$ cat config.mk
export PLATFORM = ihp-sg13g2
export DESIGN_NAME = alarm_icon_overlay
export DESIGN_NICKNAME = d
export VERILOG_FILES = /design/src/rtl/alarm_icon_overlay.sv
export SDC_FILE = /design/constraint.sdc
export NUM_CORES = 1
export LEC_CHECK = 0
export BUFFER_PORTS_ARGS = -buffer_cell sg13g2_buf_4
export CORE_MARGIN = 30
export CORE_UTILIZATION = 45
export CTS_BUF_LIST = sg13g2_buf_4
export DETAILED_ROUTE_END_ITERATION = 8
export HOLD_SLACK_MARGIN = 0.12
export PLACE_DENSITY_LB_ADDON = 0.25
export SETUP_SLACK_MARGIN = 0.02
export SYNTH_ARGS = -nofsm -noshare
export SYNTH_HDL_FRONTEND = slang
export SYNTH_SLANG_ARGS = --single-unit
$ cat constraint.sdc
create_clock -name clk -period 2.7 [get_ports clk]
set_input_delay 0.54 -clock clk [delete_from_list [all_inputs] [get_ports clk]]
set_output_delay 0.54 -clock clk [all_outputs]
set_load 0.02 [all_outputs]
$ cat src/rtl/alarm_icon_overlay.sv
// Alarm icon overlay: draws a scaled glyph strip from the font ROM and
// blinks/dims it according to a ringing/silenced alarm state machine.
module alarm_icon_overlay #(
  parameter int unsigned X0             = 576,
  parameter int unsigned Y0             = 320,
  parameter int unsigned N_GLYPH        = 2,
  parameter int unsigned SCALE_LOG2     = 2,
  parameter logic [6:0]  GLYPH_BASE     = 7'd6,
  parameter logic [11:0] FG_COLOR       = 12'hF00,
  parameter logic [11:0] BG_COLOR       = 12'h000,
  parameter logic [11:0] DIM_COLOR      = 12'h444,
  parameter int unsigned BLINK_FRAMES   = 15,
  parameter int unsigned TIMEOUT_FRAMES = 1800
) (
  input  logic        clk,
  input  logic        reset,
  input  logic        alarm_req,
  input  logic        enable,
  input  logic        ack,
  input  logic        frame_tick,
  input  logic        video_on,
  input  logic [9:0]  pix_x,
  input  logic [9:0]  pix_y,
  output logic [10:0] rom_addr,
  input  logic [7:0]  rom_data,
  output logic [11:0] rgb_out,
  output logic        ringing
);

  localparam int unsigned CW         = 12;
  localparam int unsigned S          = 1 << SCALE_LOG2;
  localparam int unsigned ICON_W     = 8 * N_GLYPH * S;
  localparam int unsigned ICON_H     = 16 * S;
  localparam int unsigned BW         = (BLINK_FRAMES > 1) ? $clog2(BLINK_FRAMES) : 1;
  localparam int unsigned RW         = (TIMEOUT_FRAMES > 0) ? $clog2(TIMEOUT_FRAMES + 1) : 1;
  localparam int unsigned BLINK_LAST = BLINK_FRAMES - 1;
  localparam int unsigned RING_LAST  = (TIMEOUT_FRAMES > 0) ? TIMEOUT_FRAMES - 1 : 0;

  typedef enum logic [1:0] {IDLE, RINGING, SILENCED} state_t;

  state_t          state_q, state_d;
  logic [BW-1:0]   blink_cnt_q, blink_cnt_d;
  logic [RW-1:0]   ring_cnt_q, ring_cnt_d;
  logic            phase_q, phase_d;

  logic [CW-1:0]   px_c, py_c, dx_c, dy_c;
  logic            in_c;
  logic [1:0]      glyph_c;
  logic [2:0]      col_c;
  logic [3:0]      row_c;
  logic [6:0]      code_c;
  logic [2:0]      col_s1, col_s2;
  logic            in_s1, in_s2, vid_s1, vid_s2;
  logic            pix_bit_c, timeout_c;
  logic [11:0]     rgb_c;

  // Region test and glyph/column/row decode of the incoming pixel
  always_comb begin
    px_c    = CW'(pix_x);
    py_c    = CW'(pix_y);
    dx_c    = px_c - CW'(X0);
    dy_c    = py_c - CW'(Y0);
    in_c    = (px_c >= CW'(X0)) && (px_c < CW'(X0 + ICON_W)) &&
              (py_c >= CW'(Y0)) && (py_c < CW'(Y0 + ICON_H));
    glyph_c = 2'(dx_c >> (3 + SCALE_LOG2));
    col_c   = 3'(dx_c >> SCALE_LOG2);
    row_c   = 4'(dy_c >> SCALE_LOG2);
    code_c  = GLYPH_BASE + 7'(glyph_c);
  end

  // Colour selection once the ROM row lines up with the delayed pixel
  always_comb begin
    pix_bit_c = rom_data[3'd7 - col_s2];
    rgb_c     = '0;
    if (vid_s2 && in_s2) begin
      case (state_q)
        RINGING:  if (phase_q) rgb_c = pix_bit_c ? FG_COLOR : BG_COLOR;
        SILENCED: rgb_c = pix_bit_c ? DIM_COLOR : BG_COLOR;
        default:  rgb_c = '0;
      endcase
    end
  end

  // Three-stage pixel pipeline: ROM address, ROM wait, colour
  always_ff @(posedge clk) begin
    if (reset) begin
      rom_addr <= '0;
      col_s1   <= '0;
      col_s2   <= '0;
      in_s1    <= 1'b0;
      in_s2    <= 1'b0;
      vid_s1   <= 1'b0;
      vid_s2   <= 1'b0;
      rgb_out  <= '0;
    end else begin
      rom_addr <= in_c ? {code_c, row_c} : '0;
      col_s1   <= col_c;
      in_s1    <= in_c;
      vid_s1   <= video_on;
      col_s2   <= col_s1;
      in_s2    <= in_s1;
      vid_s2   <= vid_s1;
      rgb_out  <= rgb_c;
    end
  end

  // Alarm state and frame counters
  always_ff @(posedge clk) begin
    if (reset) begin
      state_q     <= IDLE;
      blink_cnt_q <= '0;
      ring_cnt_q  <= '0;
      phase_q     <= 1'b1;
      ringing     <= 1'b0;
    end else begin
      state_q     <= state_d;
      blink_cnt_q <= blink_cnt_d;
      ring_cnt_q  <= ring_cnt_d;
      phase_q     <= phase_d;
      ringing     <= (state_d == RINGING);
    end
  end

  always_comb begin
    state_d     = state_q;
    blink_cnt_d = blink_cnt_q;
    ring_cnt_d  = ring_cnt_q;
    phase_d     = phase_q;
    timeout_c   = (TIMEOUT_FRAMES != 0) && frame_tick && (ring_cnt_q == RW'(RING_LAST));
    case (state_q)
      IDLE: begin
        if (alarm_req && enable) begin
          state_d     = RINGING;
          blink_cnt_d = '0;
          ring_cnt_d  = '0;
          phase_d     = 1'b1;
        end
      end
      RINGING: begin
        if (!alarm_req || !enable) begin
          state_d = IDLE;
        end else if (ack || timeout_c) begin
          state_d = SILENCED;
        end else if (frame_tick) begin
          if (blink_cnt_q == BW'(BLINK_LAST)) begin
            blink_cnt_d = '0;
            phase_d     = !phase_q;
          end else begin
            blink_cnt_d = blink_cnt_q + BW'(1);
          end
          // Saturating so a disabled or very long timeout never wraps
          if (ring_cnt_q != RW'(TIMEOUT_FRAMES)) ring_cnt_d = ring_cnt_q + RW'(1);
        end
      end
      SILENCED: begin
        if (!alarm_req) state_d = IDLE;
      end
      default: state_d = IDLE;
    endcase
  end

endmodule

==> impl_results.rst, run 1 <==
.. list-table::
   :header-rows: 1

   * - Metric
     - Value
   * - Synthesis-to-layout area growth
     - 28.5%
   * - Initial Utilization
     - between 40% and 50%
   * - Total Nets Final
     - approximately 330
   * - Peak clock frequency supported by timing
     - 725 MHz
   * - Netlist area before placement
     - 0.00348 mm2
   * - Fraction of the mapped netlist area in compound gates
     - a little over an eighth
   * - Count of synthesis-stage warnings from yosys
     - 1
   * - Number of max-cap violations
     - 0
   * - Startpoint-to-endpoint class of the critical path
     - flop to flop
   * - Simple logic cell fraction of the synthesized area
     - 23.3%
   * - Routed length on Metal2
     - approximately 3.5 mm
   * - Top Ports
     - between 50 and 60
   * - Clock insertion delay at the later pin of the skew report
     - about 0.23 ns
   * - Final period demand of the worst path
     - ~1.4 ns
   * - Clock slew seen by the registers of the worst setup and hold paths
     - 0.04 ns
   * - Count leader, synth
     - sg13g2_dfrbpq_1
   * - Deepest level of the CTS H-tree
     - 3
   * - Slew at the pin closest to its max-slew limit
     - around 0.44 ns
   * - Synthesized flop and latch total
     - 38
   * - Nature of the critical path endpoint
     - flop
   * - Vias per cell
     - approximately 5.3
   * - Global-route congestion overflow total
     - 0
   * - Routed wire per std cell
     - between 20 and 25 um
   * - Via count of the first global-routing pass
     - 1,591
   * - Startpoint types
     - flop
   * - Detailed-routing iteration count for the pre-antenna-repair pass
     - 4
   * - Total power per unit cell area
     - approximately 240 mW/mm2
   * - Largest net degree at the start of global routing
     - 9
   * - Buffer levels on the longest clock path
     - 2
   * - CTS Buf Count
     - 9
   * - Post-layout instance count excluding filler cells
     - about 290
   * - Xor-xnor portion of the synthesized cell area
     - 0%
   * - Number of buffers inserted by port buffering
     - 45
   * - Data required time at the worst endpoint
     - ~2.8 ns
   * - Placed cell count
     - 282
   * - Fraction of the yosys area taken by sequential cells
     - a little over half
   * - Yosys top cell area share
     - a little over half
   * - Sum of negative setup slack
     - 0 ns
   * - Core occupancy in the finished layout
     - 59.0%
   * - Worst hold path startpoint
     - in_s1
   * - Cell type with the highest aggregate area in the netlist
     - sg13g2_dfrbpq_1
   * - Count of endpoints failing hold in the final timing report
     - 0
   * - Fin Clk Skew
     - ~0.0054 ns
   * - Global-route wire length before repair
     - a little over 10 mm
   * - Hold-fix buffers, CTS
     - 0
   * - Number of sinks on the clock net
     - 38
   * - Post-cts resize count
     - 0
   * - Number of antenna violations at the first check in global routing
     - 0
   * - Synth top area cells
     - sg13g2_dfrbpq_1, sg13g2_o21ai_1, sg13g2_nor2b_1, sg13g2_a21oi_1, sg13g2_buf_1
   * - Worst-case register-to-register setup slack
     - approximately 1.3 ns
   * - Cell chosen for the clock root
     - sg13g2_buf_4
   * - Cells after Synth
     - 205
   * - N_diodes
     - 0
   * - Maximum vdd drop
     - slightly above 4 mV
   * - Die width
     - ~150 um
   * - Final setup viols
     - 0
   * - Status
     - complete, no violations
   * - Overall via count from detail_route
     - approximately 1,500
   * - Top cells by count, synth
     - sg13g2_dfrbpq_1, sg13g2_o21ai_1, sg13g2_buf_1, sg13g2_nor2b_1, sg13g2_a21oi_1
   * - Largest family of logic cells by synthesized area
     - simple AND/OR/NAND/NOR gates
   * - Total DRC errors in the routed layout
     - 0
   * - Tap cell count
     - 0
   * - Amount of wire on Metal3 after detailed routing
     - about 3.1 mm
   * - Total wirelength of the detailed-routed design
     - just under 7 mm
   * - Post-Syn Area per Cell
     - between 15 and 20 um2
   * - Number of distinct library cells after synthesis
     - 30
   * - Final number of max-transition violations
     - 0
   * - Ys flop type
     - sg13g2_dfrbpq_1
   * - Global placer's final weighted congestion
     - between 0.5 and 0.6
   * - Number of setup buffers added after CTS
     - 0
   * - Overall Global Routing Usage
     - under 10%
   * - Multiplexer area fraction after synthesis
     - between 2 and 3%
   * - Share of cells above drive strength 1
     - 20.1%
   * - Critical path data arrival time
     - around 1.5 ns
   * - TritonCTS clock tree
     - built
   * - Worst slew slack as a fraction of its limit
     - 82.6%
   * - Worst-path maximum fanout
     - 7
   * - Worst setup path startpoint
     - ring_cnt_q[1]
   * - Tightest Hold Check Type
     - flop to flop
   * - HPWL after DPL
     - between 5 and 6 mm
   * - Max-fanout violation count
     - 0
   * - Core Box Area
     - 0.00760 mm2
   * - Static leakage power
     - 217 nW
   * - Initial detailed-routing violation count
     - 55
   * - Detailed-routed wire length on Metal4
     - approximately 110 um
   * - Die outline height
     - between 100 and 150 um
   * - Setup repair after global routing missed its margin
     - false
   * - Startpoint of the lowest-slack register-to-register path
     - ring_cnt_q[1]
   * - Post-DRT Antenna Nets
     - 0
   * - Area enclosed by the die boundary
     - roughly 0.022 mm2
   * - Share of the cycle needed by the critical path after routing
     - between 50% and 60%
   * - Rows
     - 23
[cell families (layout without fill, tap and decap cells)]
| group | after synthesis | after routing |
|---|---|---|
| AOI/OAI and AO/OA | 47 | 47 |
| buffers and inverters | 30 | 72 |
| DFF | 38 | 38 |
| muxes | 3 | 3 |
| other | 2 | 48 |
| and+or+nand+nor | 85 | 85 |
[power breakdown]
group | internal [mW] | switching (mW) | total (mW)
Clock | 0.124 | 0.126 | 0.250
Combinational | 0.0331 | 0.0312 | 0.0643
Sequential | 0.764 | 0.00213 | 0.767
Total | 0.922 | 0.159 | 1.08
[stage by stage]
step	hold slack [ns]	instance area (um2)	total power, mW	setup WS [ns]
final	0.254	4480	1.08	1.32
after global routing	0.260	4480	1.12	1.19
after CTS	0.255	4480	1.09	1.34
after detailed placement	0.249	4340	0.838	1.10
after global placement	0.247	4340	0.838	1.08
after floorplan	0.246	3820	0.811	1.39
[layout by cell type (no fill, tap or decap)]
cell             instances
sg13g2_a22oi_1           2
sg13g2_mux4_1            2
sg13g2_or4_1             1
sg13g2_nand4_1           9
sg13g2_a221oi_1          3
sg13g2_dfrbpq_1         38
sg13g2_tielo            10
sg13g2_a21o_2            1
sg13g2_and3_1            1
sg13g2_nand2b_1          7
sg13g2_nand3_1           5
sg13g2_tiehi            38
sg13g2_and4_1            2
sg13g2_nor2_1           14
sg13g2_nor2b_1          17
sg13g2_buf_1             6
sg13g2_nor3_1            4
sg13g2_mux2_1            1
sg13g2_inv_1            12
sg13g2_nor3_2            2
sg13g2_o21ai_1          22
sg13g2_nand2_1           7
sg13g2_nand3b_1          6
sg13g2_a21oi_1          15
sg13g2_a21o_1            3
sg13g2_buf_4            54
sg13g2_a21oi_2           1
sg13g2_nor2_2            1
sg13g2_and2_1            6
sg13g2_nor4_1            3
[critical path: stages (launching register included)]
cell	delay (ns)
sg13g2_dfrbpq_1	0.25
sg13g2_nand3_1	0.29
sg13g2_nor3_2	0.18
sg13g2_a21o_2	0.19
sg13g2_buf_1	0.17
sg13g2_o21ai_1	0.10
sg13g2_a21oi_1	0.08
[flip-flops by register name (all words and copies together) (netlist names)]
name	cells
rom_addr	7
blink_cnt_q	4
in_s1	1
state_q	1
ring_cnt_q	11
ringing	1
col_s1	3
phase_q	1
col_s2	3
in_s2	1
vid_s1	1
vid_s2	1
rgb_out	3
[final timing paths]
kind	end	cells after the start
worst max-delay path	ring_cnt_q[1]	6
worst min-delay path	in_s2	1
worst min register to register	in_s2	1
worst max register to register	ring_cnt_q[1]	6
[cell type report]
type                    instances  area (um2)
clock inverters                 2        10.9
tie cells                      48         348
multi-input cells             135        1380
inverters                      10        54.4
flip-flops and latches         38        1860
repair buffers                 51         697
clock buffers                   9         131
fillers                       416        3120
[metal layers]
metal / global-route usage (%) / share of wire, % / vias up
Metal1: - / - / 869
Metal3: 7.43 / 46 / 21
Metal5: 0 / 0 / -
Metal2: 10.7 / 52 / 655
Metal4: 0 / 1.6 / 0
Note: power is estimated with default switching activity, not from simulation.
==> inputs of run 2 (changes only) <==
Settings changed: ABC_AREA from default to 1.
Clock period 2.7 ns to 1.24 ns, I/O delays scaled along.
==> impl_results.rst, run 2 <==
.. list-table::
   :header-rows: 1

   * - Metric
     - Value
   * - Status
     - complete, no violations
   * - Worst hold slack across all endpoints
     - 0.170 ns
   * - Total wirelength of the detailed-routed design
     - between 6 and 7 mm
   * - Peak clock frequency supported by timing
     - just under 900 MHz
   * - Max reg flops
     - 11
   * - Final Total Pwr
     - roughly 2.4 mW
   * - Most common cell after layout, fill and taps aside
     - sg13g2_buf_4
   * - Initial detailed-routing violation count
     - 56
   * - Worst-path maximum fanout
     - 3
   * - Cell depth of the worst setup path
     - 9
   * - Count leader, synth
     - sg13g2_dfrbpq_1
   * - Worst hold path stage count
     - 2
   * - Hold-fix buffers, CTS
     - 0
   * - Via count of the first global-routing pass
     - around 1,500
   * - Setup repair after global routing missed its margin
     - true
   * - Die width
     - approximately 150 um
   * - Overall via count from detail_route
     - roughly 1,500
   * - Final setup viols
     - 0
   * - Detailed-routing iteration count for the pre-antenna-repair pass
     - 4
   * - Area enclosed by the die boundary
     - approximately 0.022 mm2
   * - Cell type with the highest aggregate area in the netlist
     - sg13g2_dfrbpq_1
   * - Static leakage power
     - 185 nW
   * - Share of the cycle needed by the critical path after routing
     - slightly above 90%
   * - Final period demand of the worst path
     - 1.15 ns
   * - Register with the highest flop count
     - ring_cnt_q
   * - Global placer's final weighted congestion
     - between 0.5 and 0.6
   * - Routed wire per std cell
     - between 15 and 20 um
   * - Netlist area before placement
     - around 0.0034 mm2
   * - Simple logic cell fraction of the synthesized area
     - between 20 and 30%
   * - Delay-heaviest family, CP
     - simple AND/OR/NAND/NOR gates
   * - Xor-xnor portion of the synthesized cell area
     - less than 1%
   * - Fraction of the mapped netlist area in compound gates
     - roughly 7.2%
   * - Worst slew slack as a fraction of its limit
     - 90.2%
   * - Max-fanout violation count
     - 0
   * - Global-route congestion overflow total
     - 0
   * - Share of cells above drive strength 1
     - about 22%
   * - Maximum vdd drop
     - 3.66 mV
   * - Multiplexer area fraction after synthesis
     - 0%
   * - Largest net degree at the start of global routing
     - 9
   * - CTS Buf Count
     - 9
   * - Fin Clk Skew
     - between 0.003 and 0.004 ns
   * - Critical path data arrival time
     - approximately 1.3 ns
   * - Number of distinct library cells after synthesis
     - 25
   * - Number of buffers inserted by port buffering
     - 45
   * - Largest registers
     - ring_cnt_q (11), rom_addr (7), blink_cnt_q (4)
   * - Die outline height
     - 147 um
   * - Synth top area cells
     - sg13g2_dfrbpq_1, sg13g2_nand2_1, sg13g2_nor2_1, sg13g2_nor2b_1, sg13g2_a21oi_1
   * - Slowest stage delay, CP
     - 0.19 ns
   * - Clock slew seen by the registers of the worst setup and hold paths
     - 0.04 ns
   * - CP max stage cell
     - sg13g2_dfrbpq_1
   * - Ys flop type
     - sg13g2_dfrbpq_1
   * - Core occupancy in the finished layout
     - 63.7%
   * - Global-route wire length before repair
     - between 9 and 10 mm
   * - Tap cell count
     - 0
   * - Top cells by count, synth
     - sg13g2_dfrbpq_1, sg13g2_nand2_1, sg13g2_nor2_1, sg13g2_nor2b_1, sg13g2_inv_1
   * - Largest family of logic cells by synthesized area
     - simple AND/OR/NAND/NOR gates
   * - Count of endpoints failing hold in the final timing report
     - 0
   * - Final number of max-transition violations
     - 0
   * - Deepest level of the CTS H-tree
     - 3
   * - Data required time at the worst endpoint
     - ~1.4 ns
   * - Vias per cell
     - approximately 4.7
   * - Nature of the critical path endpoint
     - flop
   * - Cells after Synth
     - 220
   * - Sequence of cells on the critical path
     - nand3_1 -> buf_2 -> nor3_2 -> nand2_2 -> nor2_2 -> nand3_1 -> nor3_1 -> nand3_1 -> nand2_1
   * - Initial Utilization
     - 47.0%
   * - Count of cells along the worst register-to-register path
     - 9
   * - N_diodes
     - 0
   * - Synthesized flop and latch total
     - 38
   * - Overall Global Routing Usage
     - between 4 and 5%
   * - Clock insertion delay at the later pin of the skew report
     - 0.23 ns
   * - Number of sinks on the clock net
     - 38
   * - Fraction of the yosys area taken by sequential cells
     - 55.1%
   * - Buf+Inv Stages, Crit Path
     - 1
   * - Total DRC errors in the routed layout
     - 0
   * - Rows
     - 22
   * - Crit-path most repeated cell
     - sg13g2_nand3_1
   * - Number of max-cap violations
     - 0
   * - Startpoint types
     - flop
   * - Post-Syn Area per Cell
     - around 15 um2
   * - Total power per unit cell area
     - a little over 500 mW/mm2
   * - Tightest Hold Check Type
     - primary input to flop
   * - Total Nets Final
     - roughly 360
   * - Synthesis-to-layout area growth
     - 35.5%
   * - TritonCTS clock tree
     - built
   * - Core Box Area
     - slightly above 0.007 mm2
   * - Most frequent cells in the layout
     - sg13g2_buf_4, sg13g2_tiehi, sg13g2_dfrbpq_1
   * - Number of antenna violations at the first check in global routing
     - 0
   * - Yosys top cell area share
     - 55.1%
   * - Count of synthesis-stage warnings from yosys
     - 1
   * - Slew at the pin closest to its max-slew limit
     - roughly 0.24 ns
   * - Startpoint-to-endpoint class of the critical path
     - flop to flop
   * - Top Ports
     - between 50 and 60
   * - Cell chosen for the clock root
     - sg13g2_buf_4
   * - HPWL after DPL
     - around 5.3 mm
   * - Buffer levels on the longest clock path
     - 2
   * - Post-DRT Antenna Nets
     - 0
==> run 2: repair_timing <==
| action | CTS | global route |
|---|---|---|
| gates resized for setup | 0 | 8 |
| pin swaps | 1 | 3 |
| setup buffers | 1 | 4 |
| setup endpoints to repair | 2 | 14 |
| gates cloned | 0 | 0 |
==> run 2: logic make-up (layout without fill, tap and decap cells) <==
kind of cell / after synthesis / in the layout
buffers and inverters: 35 / 96
DFF: 38 / 38
AOI/OAI and AO/OA: 26 / 26
xor gates and xnor gates: 2 / 2
and+or+nand+nor: 117 / 117
other: 2 / 48
==> run 2: path summary, 6_finish.rpt <==
| kind | from | endpoint | slack [ns] |
|---|---|---|---|
| max | ring_cnt_q[2] | ring_cnt_q[10] | 0.09 |
| min | pix_y[2] | rom_addr[0] | 0.17 |
| max reg2reg | ring_cnt_q[2] | ring_cnt_q[10] | 0.09 |
| min reg2reg | col_s1[0] | col_s2[0] | 0.26 |
==> run 2: per-layer routing <==
layer / vias to the layer above / wire length (um) / track usage (%)
Metal3: 20 / 2350 / 5.75
Metal4: 0 / 72 / 0
Metal1: 889 / - / -
Metal5: - / 0 / 0
Metal2: 621 / 3940 / 12.1
==> run 2: final cells by class <==
| type | instances | area (um2) |
|---|---|---|
| Clock buffer | 9 | 131 |
| Multi-Input combinational cell | 145 | 1270 |
| Inverter | 18 | 99.8 |
| Clock inverter | 2 | 10.9 |
| Tie cell | 48 | 348 |
| Fill cell | 384 | 2610 |
| Sequential cell | 38 | 1870 |
| Timing Repair Buffer | 67 | 851 |
==> run 2: worst reg2reg max path, stage by stage, from the launching register on <==
cell	delay, ns
sg13g2_dfrbpq_1	0.19
sg13g2_nand3_1	0.10
sg13g2_buf_2	0.10
sg13g2_nor3_2	0.13
sg13g2_nand2_2	0.10
sg13g2_nor2_2	0.07
sg13g2_nand3_1	0.10
sg13g2_nor3_1	0.10
sg13g2_nand3_1	0.08
sg13g2_nand2_1	0.05
==> run 2: power by group <==
group	internal (mW)	switching, mW
sequential	1.67	0.00669
combinational	0.0862	0.0795
clock	0.270	0.262
total	2.03	0.348
==> run 2: metrics by stage <==
step           setup WS [ns]  area (um2)  instances  setup TNS, ns
2_1_floorplan          0.165        3710        266              0
3_3_place_gp          0.0387        4380        311              0
3_5_place_dp        -0.00208        4380        311       -0.00208
4_1_cts               0.0143        4530        323              0
5_1_grt             -0.00981        4580        327       -0.00981
6_report              0.0948        4580        327              0
==> inputs of run 3 (changes only) <==
Settings changed: BUFFER_PORTS_ARGS -buffer_cell sg13g2_buf_4 to default, DONT_BUFFER_PORTS from default to 1.
==> impl_results.rst, run 3 (synthesis results as in run 2) <==
.. list-table::
   :header-rows: 1

   * - Metric
     - Value
   * - Layout filler cell count
     - 402
   * - Global placer's final weighted congestion
     - 0.503
   * - Synthesis-to-layout area growth
     - 21.1%
   * - Data required time at the worst endpoint
     - approximately 1.3 ns
   * - Number of buffers inserted by port buffering
     - 0
   * - Core Box Area
     - a little over 0.007 mm2
   * - Worst hold path stage count
     - 2
   * - Clock insertion delay at the later pin of the skew report
     - 0.23 ns
   * - Setup repair after global routing missed its margin
     - true
   * - Final worst setup slack
     - between 0.07 and 0.08 ns
   * - Nature of the critical path endpoint
     - flop
   * - Amount of wire on Metal3 after detailed routing
     - about 2.3 mm
   * - Initial detailed-routing violation count
     - between 60 and 70
   * - Final number of max-transition violations
     - 0
   * - Worst-path maximum fanout
     - 5
   * - Buffer levels on the longest clock path
     - 2
   * - Cell chosen for the clock root
     - sg13g2_buf_4
   * - Number of antenna violations at the first check in global routing
     - 0
   * - Uppermost layer routed
     - Metal4
   * - Vias per cell
     - about 5
   * - Clock power share
     - a little under a quarter
   * - Register with the highest flop count
     - ring_cnt_q
   * - Total wirelength of the detailed-routed design
     - between 6 and 7 mm
   * - Worst slew slack as a fraction of its limit
     - ~89%
   * - Initial Utilization
     - 47.0%
   * - Total power per unit cell area
     - 576 mW/mm2
   * - Via count of the first global-routing pass
     - approximately 1,400
   * - Status
     - complete, no violations
   * - Startpoint types
     - flop
   * - Count of cells along the worst register-to-register path
     - 10
   * - Share of cells above drive strength 1
     - a little under an eighth
   * - Sequential share of power
     - a little under three quarters
   * - Core occupancy in the finished layout
     - between 50% and 60%
   * - Largest net degree at the start of global routing
     - 20
   * - Startpoint of the lowest-slack register-to-register path
     - ring_cnt_q[1]
   * - Startpoint-to-endpoint class of the critical path
     - flop to flop
   * - CTS Buf Count
     - 9
   * - Fin Clk Skew
     - roughly 0.0055 ns
   * - Combined flip-flop and latch cell area
     - about 0.0019 mm2
   * - Routed wire per std cell
     - 22.0 um
   * - Sum of negative setup slack
     - 0 ns
   * - Max reg flops
     - 11
   * - Area enclosed by the die boundary
     - roughly 0.022 mm2
   * - Count of endpoints failing hold in the final timing report
     - 0
   * - Internal power
     - 2.00 mW
   * - DP Worst Slack
     - slightly above 0.05 ns
   * - Worst setup path startpoint
     - ring_cnt_q[1]
   * - Critical path data arrival time
     - around 1.3 ns
   * - Total Nets Final
     - between 300 and 400
   * - Max-fanout violation count
     - 0
   * - Switching power
     - 358 uW
   * - Share of the cycle needed by the critical path after routing
     - 94.0%
   * - Routed length on Metal2
     - 3.98 mm
   * - Deepest level of the CTS H-tree
     - 3
   * - Worst hold slack across all endpoints
     - 0.136 ns
   * - Final setup viols
     - 0
   * - Post-DRT Antenna Nets
     - 0
   * - Global-route wire length before repair
     - 9.24 mm
   * - Most common cell after layout, fill and taps aside
     - sg13g2_tiehi
   * - Worst hold path startpoint
     - pix_x[6]
   * - Static leakage power
     - slightly above 200 nW
   * - TritonCTS clock tree
     - built
   * - Detailed-routed wire length on Metal4
     - between 60 and 70 um
   * - Area taken by multi-input logic gates
     - 0.00131 mm2
   * - Most frequent cells in the layout
     - sg13g2_tiehi, sg13g2_dfrbpq_1, sg13g2_nand2_1
   * - Detailed-routing iteration count for the pre-antenna-repair pass
     - 4
   * - Comb power frac
     - about 5.6%
   * - Slew at the pin closest to its max-slew limit
     - approximately 0.27 ns
   * - Number of sinks on the clock net
     - 38
   * - Final period demand of the worst path
     - roughly 1.2 ns
   * - Global-route congestion overflow total
     - 0
   * - N_diodes
     - 0
   * - Tightest Hold Check Type
     - primary input to flop
   * - Post-layout instance count excluding filler cells
     - just under 300
   * - Die outline height
     - ~150 um
   * - Largest registers
     - ring_cnt_q (11), rom_addr (7), blink_cnt_q (4)
   * - Peak clock frequency supported by timing
     - around 860 MHz
   * - Total DRC errors in the routed layout
     - 0
   * - Tap cell count
     - 0
   * - Overall Global Routing Usage
     - roughly 4.0%
   * - Rows
     - 22
   * - Overall via count from detail_route
     - 1,470
   * - Clock slew seen by the registers of the worst setup and hold paths
     - 0.04 ns
   * - Maximum vdd drop
     - between 5 and 6 mV
   * - HPWL after DPL
     - 4.73 mm
   * - Die width
     - approximately 150 um
   * - Number of max-cap violations
     - 0
   * - Placed cell count
     - around 260
   * - Net Sw Frac
     - about 15%
   * - Top Ports
     - 59
==> run 3: cell types whose count changed in the layout (fill, tap and decap cells not counted), moves of 2 or more <==
| cell | change |
|---|---|
| sg13g2_nor2b_2 | +2 |
| sg13g2_buf_4 | -44 |
| sg13g2_dlygate4sd3_1 | +10 |
| sg13g2_buf_8 | -2 |
| sg13g2_nor3_1 | -2 |
| sg13g2_nor3_2 | +2 |
| sg13g2_nor2b_1 | -2 |
==> run 3: per-layer routing <==
metal / track usage, % / up-vias
Metal5: 0 / -
Metal3: 5.37 / 11
Metal4: 0 / 0
Metal2: 11.4 / 642
Metal1: - / 817
==> run 3: worst max-delay path: stages, from the launching register on <==
cell and delay, ns:
sg13g2_dfrbpq_2 0.19, sg13g2_nand3_1 0.16, sg13g2_nor2_1 0.09, sg13g2_nand2_1 0.08, sg13g2_nand2_2 0.05, sg13g2_nand2_2 0.05
sg13g2_nand3_1 0.07, sg13g2_buf_2 0.13, sg13g2_buf_1 0.09, sg13g2_nand2_1 0.05, sg13g2_a21oi_1 0.08
==> run 3: through the flow <==
| stage | cell area [um2] | power [mW] |
|---|---|---|
| CTS | 3980 | 2.36 |
| detailed placement | 3680 | 1.79 |
| global placement | 3680 | 1.79 |
| finish | 4090 | 2.36 |
| floorplan | 3710 | 1.79 |
| global route | 4090 | 2.43 |
==> run 3: layout make-up <==
class                      count  area share, %
sequential                    38           45.6
multi-input combinational    145           32.1
inverter                      18           2.48
clock buffer                   9           3.19
tie                           48           8.52
clock inverter                 2          0.266
timing repair buffer          30           7.81
==> run 3: final timing paths <==
| check | slack (ns) | endpoint |
|---|---|---|
| max reg2reg | 0.07 | blink_cnt_q[2] |
| max | 0.07 | blink_cnt_q[2] |
| min | 0.14 | in_s1 |
| min reg2reg | 0.26 | col_s2[1] |
==> run 3: repair_timing <==
item,in CTS,in global routing
setup buffers,0,4
gates resized for setup,0,14
hold buffers,10,0
endpoints found under the hold margin,24,0
endpoints found under the setup margin,0,10
==> run 3: power by group through the flow <==
stage	clock (mW)	combinational, mW	sequential (mW)
4_1_cts	0.563	0.119	1.68
6_report	0.543	0.131	1.68
3_3_place_gp	0	0.0932	1.70
3_5_place_dp	0	0.0942	1.70
5_1_grt	0.604	0.145	1.68
2_1_floorplan	0	0.0884	1.70
